`config.mk`:
```
export PLATFORM = ihp-sg13g2
export DESIGN_NAME = sram_arbiter
export DESIGN_NICKNAME = d
export VERILOG_FILES = /design/src/rtl/sram_arb_pkg.sv /design/src/rtl/sram_arb_tag_fifo.sv /design/src/rtl/sram_arbiter.sv
export SDC_FILE = /design/constraint.sdc
export NUM_CORES = 1
export LEC_CHECK = 0
export CAP_MARGIN = 20
export CORE_AREA = 18 18 160 163
export DETAILED_ROUTE_END_ITERATION = 8
export DIE_AREA = 0 0 178 181
export DONT_BUFFER_PORTS = 1
export GPL_ROUTABILITY_DRIVEN = 0
export PLACE_DENSITY_LB_ADDON = 0.05
export SKIP_CTS_REPAIR_TIMING = 1
export SYNTH_ARGS = -nofsm -noshare
export SYNTH_HDL_FRONTEND = slang
export SYNTH_HIERARCHICAL = 1
export SYNTH_SLANG_ARGS = --single-unit
```
`constraint.sdc`:
```
create_clock -name clk -period 1.35 [get_ports clk]
set_input_delay 0.405 -clock clk [delete_from_list [all_inputs] [get_ports clk]]
set_output_delay 0.405 -clock clk [all_outputs]
set_load 0.02 [all_outputs]
```
`src/rtl/sram_arb_pkg.sv`:
```
// sram_arb_pkg: master ids and SramReq_t/SramRsp_t pack/unpack helpers for the Sim_SRAM boundary
package sram_arb_pkg;
  typedef logic MasterId_t;
  localparam MasterId_t MASTER_IF = 1'b0;
  localparam MasterId_t MASTER_LSU = 1'b1;
  localparam int SRAM_ADDR_W = 32;
  localparam int SRAM_DATA_W = 64;
  typedef struct packed {
    logic valid;
    logic we;
    logic [SRAM_ADDR_W-1:0] addr;
    logic [SRAM_DATA_W-1:0] wdata;
    logic [SRAM_DATA_W/8-1:0] wstrb;
  } SramReq_t;
  typedef struct packed {
    logic valid;
    logic [SRAM_DATA_W-1:0] rdata;
  } SramRsp_t;
  function automatic SramReq_t pack_req(
    input logic valid,
    input logic we,
    input logic [SRAM_ADDR_W-1:0] addr,
    input logic [SRAM_DATA_W-1:0] wdata,
    input logic [SRAM_DATA_W/8-1:0] wstrb
  );
    return '{valid: valid, we: we, addr: addr, wdata: wdata, wstrb: wstrb};
  endfunction
  function automatic logic unpack_rsp_valid(input SramRsp_t r);
    return r.valid;
  endfunction
  function automatic logic [SRAM_DATA_W-1:0] unpack_rsp_rdata(input SramRsp_t r);
    return r.rdata;
  endfunction
endpackage

```
`src/rtl/sram_arb_tag_fifo.sv`:
```
// sram_arb_tag_fifo: 1-bit tag FIFO (clk, nRst, push/din, pop/dout, full, empty) with wrap-bit pointers
module sram_arb_tag_fifo #(
  parameter int DEPTH = 4
) (
  input  logic clk,
  input  logic nRst,
  input  logic push,
  input  logic pop,
  input  logic din,
  output logic dout,
  output logic full,
  output logic empty
);
  localparam int AW = $clog2(DEPTH);
  logic [AW:0] wp, rp;
  logic [DEPTH-1:0] mem;
  assign full = (wp[AW] != rp[AW]) && (wp[AW-1:0] == rp[AW-1:0]);
  assign empty = wp == rp;
  assign dout = mem[rp[AW-1:0]];
  always_ff @(posedge clk or negedge nRst)
    if (!nRst) begin
      wp <= '0;
      rp <= '0;
    end else begin
      wp <= push ? wp + (AW+1)'(1) : wp;
      rp <= pop ? rp + (AW+1)'(1) : rp;
    end
  always_ff @(posedge clk)
    if (push) mem[wp[AW-1:0]] <= din;
endmodule

```
`src/rtl/sram_arbiter.sv`:
```
// sram_arbiter: round-robin 2-master (M0 fetch, M1 load/store) to Sim_SRAM arbiter with in-order tag routing, oBusy and sticky oErr
module sram_arbiter
  import sram_arb_pkg::*;
#(
  parameter int ADDR_W = 32,
  parameter int DATA_W = 64,
  parameter int OUTSTANDING = 4
) (
  input  logic              clk,
  input  logic              nRst,
  input  logic              iM0ReqValid,
  input  logic              iM0ReqWe,
  input  logic [ADDR_W-1:0] iM0ReqAddr,
  input  logic [DATA_W-1:0] iM0ReqWdata,
  input  logic [DATA_W/8-1:0] iM0ReqWstrb,
  output logic              oM0ReqReady,
  output logic              oM0RspValid,
  output logic [DATA_W-1:0] oM0RspRdata,
  input  logic              iM1ReqValid,
  input  logic              iM1ReqWe,
  input  logic [ADDR_W-1:0] iM1ReqAddr,
  input  logic [DATA_W-1:0] iM1ReqWdata,
  input  logic [DATA_W/8-1:0] iM1ReqWstrb,
  output logic              oM1ReqReady,
  output logic              oM1RspValid,
  output logic [DATA_W-1:0] oM1RspRdata,
  output logic              oSramReqValid,
  output logic              oSramReqWe,
  output logic [ADDR_W-1:0] oSramReqAddr,
  output logic [DATA_W-1:0] oSramReqWdata,
  output logic [DATA_W/8-1:0] oSramReqWstrb,
  input  logic              iSramReqReady,
  input  logic              iSramRspValid,
  input  logic [DATA_W-1:0] iSramRspRdata,
  output logic              oBusy,
  output logic              oErr
);
  MasterId_t gnt, rr, head;
  logic full, empty, elig, acc, pop, err;
  assign elig = nRst && iSramReqReady && !full;
  assign gnt = (iM0ReqValid && iM1ReqValid) ? rr : iM1ReqValid;
  assign oSramReqValid = elig && (iM0ReqValid || iM1ReqValid);
  assign acc = oSramReqValid;
  assign oM0ReqReady = acc && gnt == MASTER_IF;
  assign oM1ReqReady = acc && gnt == MASTER_LSU;
  assign oSramReqWe = gnt == MASTER_LSU ? iM1ReqWe : iM0ReqWe;
  assign oSramReqAddr = gnt == MASTER_LSU ? iM1ReqAddr : iM0ReqAddr;
  assign oSramReqWdata = gnt == MASTER_LSU ? iM1ReqWdata : iM0ReqWdata;
  assign oSramReqWstrb = gnt == MASTER_LSU ? iM1ReqWstrb : iM0ReqWstrb;
  // A response with no tag outstanding is dropped and flagged instead of popped.
  assign pop = iSramRspValid && !empty;
  assign oM0RspValid = pop && head == MASTER_IF;
  assign oM1RspValid = pop && head == MASTER_LSU;
  assign oM0RspRdata = iSramRspRdata;
  assign oM1RspRdata = iSramRspRdata;
  assign oBusy = !empty;
  assign oErr = err;
  sram_arb_tag_fifo #(.DEPTH(OUTSTANDING)) u_fifo (
    .clk(clk),
    .nRst(nRst),
    .push(acc),
    .pop(pop),
    .din(gnt),
    .dout(head),
    .full(full),
    .empty(empty)
  );
  always_ff @(posedge clk or negedge nRst)
    if (!nRst) begin
      rr <= MASTER_IF;
      err <= 1'b0;
    end else begin
      rr <= acc ? ~gnt : rr;
      err <= err | (iSramRspValid && empty);
    end
endmodule

```
==> results of run 1 <==
-- worst max-delay path, cell delays in order --
cell	delay (ns)
nand2b_2	0.03
nand2_2	0.08
buf_8	0.11
buf_16	0.08
buf_16	0.07
buf_16	0.07
buf_16	0.07
buf_16	0.07
buf_16	0.07
buf_16	0.07
buf_16	0.07
mux2_2	0.20
-- final timing paths --
path | slack [ns] | to | cells past startpoint
worst min register to register | 0.32 | u_fifo/mem[1] | 1
worst max register to register | -0.39 | rr | 21
worst min-delay path | 0.32 | u_fifo/mem[1] | 1
max in group asynchronous | 0.95 | u_fifo/rp[1] | 0
worst max-delay path | -0.46 | oSramReqWdata[27] | 12
min in group asynchronous | 0.37 | oErr | 0
-- cells by family after synthesis --
| logic type | after synthesis | synth area share, % |
|---|---|---|
| muxes | 110 | 47.01 |
| buffers and inverters | 143 | 30.49 |
| xor gates and xnor gates | 9 | 3.028 |
| other | 1 | 0.1682 |
| and+or+nand+nor | 24 | 4.962 |
| DFF | 12 | 13.62 |
| AOI/OAI and AO/OA | 3 | 0.7149 |
-- power by group through the flow --
stage                     Clock [W]  Sequential [W]  Combinational (W)
after floorplan                   0        0.000805            0.00146
after global placement            0        0.000794            0.00160
after detailed placement          0        0.000793            0.00158
after CTS                  0.000262        0.000788            0.00159
after global routing       0.000278        0.000809            0.00226
final                      0.000253        0.000797            0.00213
-- flip-flops by register name, summed over array words and instances, names as in the netlist --
signal,flops
u_fifo/rp,3
u_fifo/mem,4
oErr,1
rr,1
u_fifo/wp,3
-- cell type report --
cell class | count | area [µm²]
fill | 1380 | 15500
multi-input combinational | 146 | 2591
inverter | 3 | 16.33
tie | 4 | 29.03
timing repair buffer | 90 | 1537
clock buffer | 3 | 70.76
sequential | 12 | 598.8
-- per-layer routing --
metal	vias to the layer above	routed length, µm
Metal4	0	354
Metal3	48	8462
Metal1	808	-
Metal2	915	7459
Metal5	-	0
-- metrics by stage --
step / power (W) / instances / hold WS [ns] / setup TNS, ns
2_1_floorplan: 0.002268 / 305 / 0.2684 / 0
3_3_place_gp: 0.002390 / 192 / 0.2819 / -30.65
3_5_place_dp: 0.002374 / 192 / 0.2799 / -32.56
4_1_cts: 0.002643 / 195 / 0.2879 / -33.02
5_1_grt: 0.003341 / 258 / 0.3485 / -26.37
6_report: 0.003178 / 258 / 0.3211 / -21.52
-- synth_stat cells, drive strengths merged --
cell type	n
dfrbpq	12
nand3b	2
nand2b	2
nor2	6
mux2	109
nand3	2
mux4	1
o21ai	2
nor2b	2
inv	3
nor3	1
and2	1
buf	140
xnor2	7
tiehi	1
xor2	2
and3	1
nand2	7
a21o	1
==> results summary, run 1 <==
The run finished, with violations left. The final reports fail on negative setup slack. The combinational cell fraction of total power came out at 67.0%. The number of placement rows came out at 38. In this run switching power makes up 33.35% of total power. STA classifies the critical path startpoint as an input pin.

Synthesis handed over a netlist of 302 instances. The reported net switching power is 0.001060 W. Leaving out fill and tap cells, the most frequent cells in the layout are 100 x mux2_2, 54 x buf_1, 18 x buf_16. The part of the power in the clock network is 8.0%.

The total routing resource utilization after global routing is 5.699%. The cell taking the most area after synthesis is mux2_1. The TritonCTS clock tree is built. Entering global routing, the biggest net connects 11 pins. The critical path data required time came out at 0.95 ns. The final cell area excluding filler cells came out at around 4800 µm². The total length of routed wires came out at 16,280 µm. The worst relative slew slack came out at between 90 and 100%. Of the synthesized area, sequential elements account for 13.62%. The cell internal power dissipation is 0.002117 W. The post-synthesis instance area is about 4300 µm². In the routed layout, each cell is associated on average with a via count of 6.864. The starting utilization of the core area came out at a little over a fifth. In this run the deepest clock path goes through 2 buffers. A synthesized cell averages 14.29 µm². The die covers 32,220 µm². The half-perimeter wire length of the detailed placement result came out at ~14,000 µm.

The final cell utilization of the core is between 20% and 30%. The number of well taps came out at 0. The total of max-cap violations is 0.

The proportion of layout cells with a drive suffix above 1 came out at between 50% and 60%. The Metal4 track demand over resource in global routing is 0.4383%. The clock input transition at the sequential cells of the worst setup and hold paths came out at 0.03 ns. Timing analysis after detailed placement gives a worst setup slack of -0.7434 ns. After detailed routing, the number of remaining DRC violations is 0. The share of the cycle needed by the critical path after routing came out at 133.9%. The layer with the highest usage after global routing is Metal2. The number of antenna violations at the first check in global routing is 0. The core region is 20,340 µm². The area share of the leading cell type in the synthesized netlist is a little over two fifths. The final critical delay including setup and external delays came out at 1.807 ns.

The sequential share of power came out at around a quarter. The power per unit of standard cell area is 656.3 nW/µm². After the last flow step, the layout net total stands at between 500 and 600. The first global-routing pass estimated around 19,000 µm of wire. The detail route stage leaves a number of antenna-violating nets equal to 0. The cell area after placement came out at approximately 3600 µm². Pin placement for this block handled 520 I/O pins.

Global routing finished with a remaining overflow of 0. The hold violation count in the final report came to 0. The via count came out at around 1.8k.

Sorting the synthesized cells by area gives the leading types as mux2_1 43%, buf_1 22%, dfrbpq_1 14%. The number of port buffers came out at 0. The relative area change from synthesis to final layout is 12.24%. The source-to-sink clock delay at the later pin of the worst-skew pair came out at 0.13 ns. The library cell used most frequently in the layout, excluding fill and tap cells, is mux2_2. The flip-flop and latch count after synthesis is 12.

The kind of end point of the critical path is an output pin. In this run the vertical extent of the chip is 181 µm. The synthesis warning total came out at 4. The timing-limited maximum frequency came out at between 500 and 600 MHz.

The max-slew violation count is 0. The number of max-fanout violations in the final report came out at 0. Global routing used 10.44% of the available Metal3 tracks. Setup repair after global routing could not meet its margin everywhere.

The source of the worst register-to-register timing path is rr. The post-synthesis cell type count came out at 24. The largest fanout on the critical path came out at 8. After detailed routing, the average wire length per cell comes to 63.09 µm. The worst hold path begins at u_fifo/mem[1]. The clock net sink count is 12.

The number of global-route vias before repair is 1,718. The peak ir drop on the vdd network came out at 0.004070 V. Measured along the x axis, the die boundary spans 178 µm. In this run the number of H-tree levels came out at 1. By startpoint and endpoint, the worst setup path is classified as input pin to output pin. The number of setup violations in the final report came out at 96. The launching instance or port of the critical path is iM0ReqValid.

The number of violations reported at the end of detailed-routing iteration 0 came out at 96. The first detailed-routing pass ran for 4 iterations. The data arrival time of the worst path came out at roughly 1.4 ns. For the pin with the worst max-slew slack, the measured transition is 0.1545 ns. The number of antenna diodes in the final layout is 0. The worst hold path belongs to the class flop to flop. The Metal2 routing resource usage after global routing is 12.05%. The worst clock skew is 0.001726 ns.

Clock tree synthesis inserted a total of 3 buffers. The CTS root buffer is buf_8. The worst path setup slack after routing is -0.4573 ns. The leakage power summed over all cells is 1021 nW.
No activity file was read; power rests on OpenSTA's default activity.
==> run 2: changes to the inputs <==
==> constraint.sdc (replaced) <==
create_clock -name clk -period 1.35 [get_ports clk]
set_input_delay 0.0675 -clock clk [delete_from_list [all_inputs] [get_ports clk]]
set_output_delay 0.0675 -clock clk [all_outputs]
set_load 0.02 [all_outputs]
==> results summary, run 2 (same netlist as run 1, synthesis figures left out) <==
TritonCTS built the clock tree. The total CTS buffers came out at 3. After detailed routing, the number of vias per cell comes to 7.451. Compared with the post-synthesis result, the final layout area differs by -7.864%. The number of placed I/O pins came out at 520. The largest fanout on the critical path is 8.

The number of violations reported at the end of detailed-routing iteration 0 came out at 98. The power per unit of standard cell area came out at 681.1 nW/µm². The worst hold slack after final layout is 0.03645 ns. The total length of routed wires came out at 15,690 µm.

The number of global-route vias before repair came out at 1,706. The slowest library cell on the worst path is mux2_2. The critical path data required time came out at 1.28 ns. The category of the worst setup path launch point is a flop. The source-to-sink clock delay at the later pin of the worst-skew pair came out at about 0.13 ns. The maximum level of the CTS H-tree is 1. The area of the die is about 32,000 µm².

Of the available clock period, the critical path in the final layout requires 103.8%. Setup repair after global routing could not meet its margin everywhere. The proportion of layout cells with a drive suffix above 1 came out at 26.34%. The clock net in this run drives a total of 12 sinks. The core region is 20,340 µm². The global-route wire length before repair is 19,340 µm. The CTS root buffer is buf_8. The number of port buffers came out at 0.

Setup slack on the worst reg-to-reg path comes out at 0.13 ns. The number of flip-flops under the largest register name is 4. The number of well taps came out at 0. The via count came out at 1,669.

On the final layout, the worst clock skew is 0.0002312 ns. The pin count of the biggest net entering global routing is 11. The leakage power summed over all cells came out at between 1000 and 1500 nW. The per-cell routed wire length is ~70 µm. The floorplan step set the die width to 178 µm. The flow ran to the end, but the final reports show violations. Once placement finished, the instance area stood at 3495 µm². Across the VDD grid, the largest voltage drop is approximately 0.0073 V. The largest incremental delay on the critical path is 0.20 ns. The final cell area excluding filler cells is 3975 µm². The post-detailed-route count of antenna-violating nets came out at 0. The clock passes through at most 2 buffers.

The number of max-fanout violations in the final report is 0. The net count of the finished layout is slightly above 500. The commonest non-fill, non-tap cell in the layout is mux2_1.

The kind of end point of the critical path is an output pin. The min-delay analysis places its worst path in the category input pin to async pin. After clock tree synthesis, the clock-pin slew on the worst setup and hold paths is 0.03 ns. The final reports fail on negative setup slack. The data arrival time of the worst path came out at 1.33 ns.

The final global-route overflow total came out at 0. The overall power consumption is 0.002708 W. The worst path setup slack after routing is -0.05172 ns.

The max-slew violation count is 0. The die is 181 µm tall. The timing-limited maximum frequency is 713.4 MHz. The cell repeated most along the worst path is buf_16. Cells fill 19.55% of the core in the end.

The worst relative slew slack is between 90 and 100%. The signal on the critical path passes through nand2b_2 > nand2_2 > buf_8 > buf_16 > buf_16 > buf_16 > buf_16 > buf_16 > buf_16 > buf_16 > buf_16 > mux2_2. The number of setup violations in the final report came out at 28. The number of detailed-route iterations in the first pass is 4. The final critical delay including setup and external delays is 1.402 ns. The starting utilization of the core area came out at between 20% and 30%. The number of antenna diodes is 0.

The hold violation count in the final report is 0. The number of remaining DRC errors came out at 0. The number of antenna violations at the first check in global routing came out at 0.

The total routing resource utilization after global routing came out at 5.671%. The setup path with the least slack is of type flop to output pin. The half-perimeter wire length of the detailed placement result came out at between 10,000 and 15,000 µm.

The transition time of the tightest slew-check pin is roughly 0.23 ns. The total of max-cap violations is 0. After floorplanning, the core was divided into 38 placement rows.

In the layout the commonest cells are 73 x mux2_1, 39 x buf_1, 36 x mux2_2.
[run 2: cell types whose count changed in the layout (fill, tap and decap cells not counted), sizes merged]
cell	change
buf	-34
[run 2: path summary, 6_finish.rpt]
check / from / endpoint / depth (start not counted)
max in group asynchronous: nRst / u_fifo/wp[2] / 0
min in group clk: iSramRspValid / oErr / 1
setup / recovery: rr / oSramReqWdata[27] / 12
hold reg to reg: u_fifo/rp[2] / u_fifo/rp[2] / 1
hold / removal: nRst / u_fifo/rp[2] / 0
setup reg to reg: u_fifo/wp[0] / u_fifo/mem[1] / 8
[run 2: stage by stage]
| step | cells | setup TNS [ns] | setup WS (ns) |
|---|---|---|---|
| floorplan | 305 | 0 | 0.1169 |
| global placement | 186 | -1.949 | -0.1471 |
| detailed placement | 186 | -2.966 | -0.2084 |
| CTS | 189 | -7.664 | -0.3656 |
| global route | 224 | -2.861 | -0.1560 |
| finish | 224 | -0.7220 | -0.05172 |
[run 2: cell type report]
| cell class | count | area, µm² |
|---|---|---|
| fill | 1438 | 16360 |
| multi-input combinational | 146 | 2460 |
| timing repair buffer | 56 | 811.0 |
| sequential | 12 | 587.9 |
| clock buffer | 3 | 70.76 |
| tie | 4 | 29.03 |
| inverter | 3 | 16.33 |
[run 2: where the power goes]
group | switching [W] | internal (W)
Sequential | 0.000106 | 0.000717
Clock | 0.0000873 | 0.000164
Combinational | 0.000777 | 0.000855
[run 2: per-layer routing]
layer	wire, µm	GRT usage (%)
Metal2	7008	12.12
Metal3	8265	10.38
Metal4	417	0.3287
Metal5	0	0
[run 2: critical path: cells and delay by family (launching register included)]
| family | cells | cell delay (ns) |
|---|---|---|
| buffers and inverters | 9 | 0.67 |
| muxes | 1 | 0.20 |
| DFF | 1 | 0.18 |
| and+or+nand+nor | 2 | 0.16 |
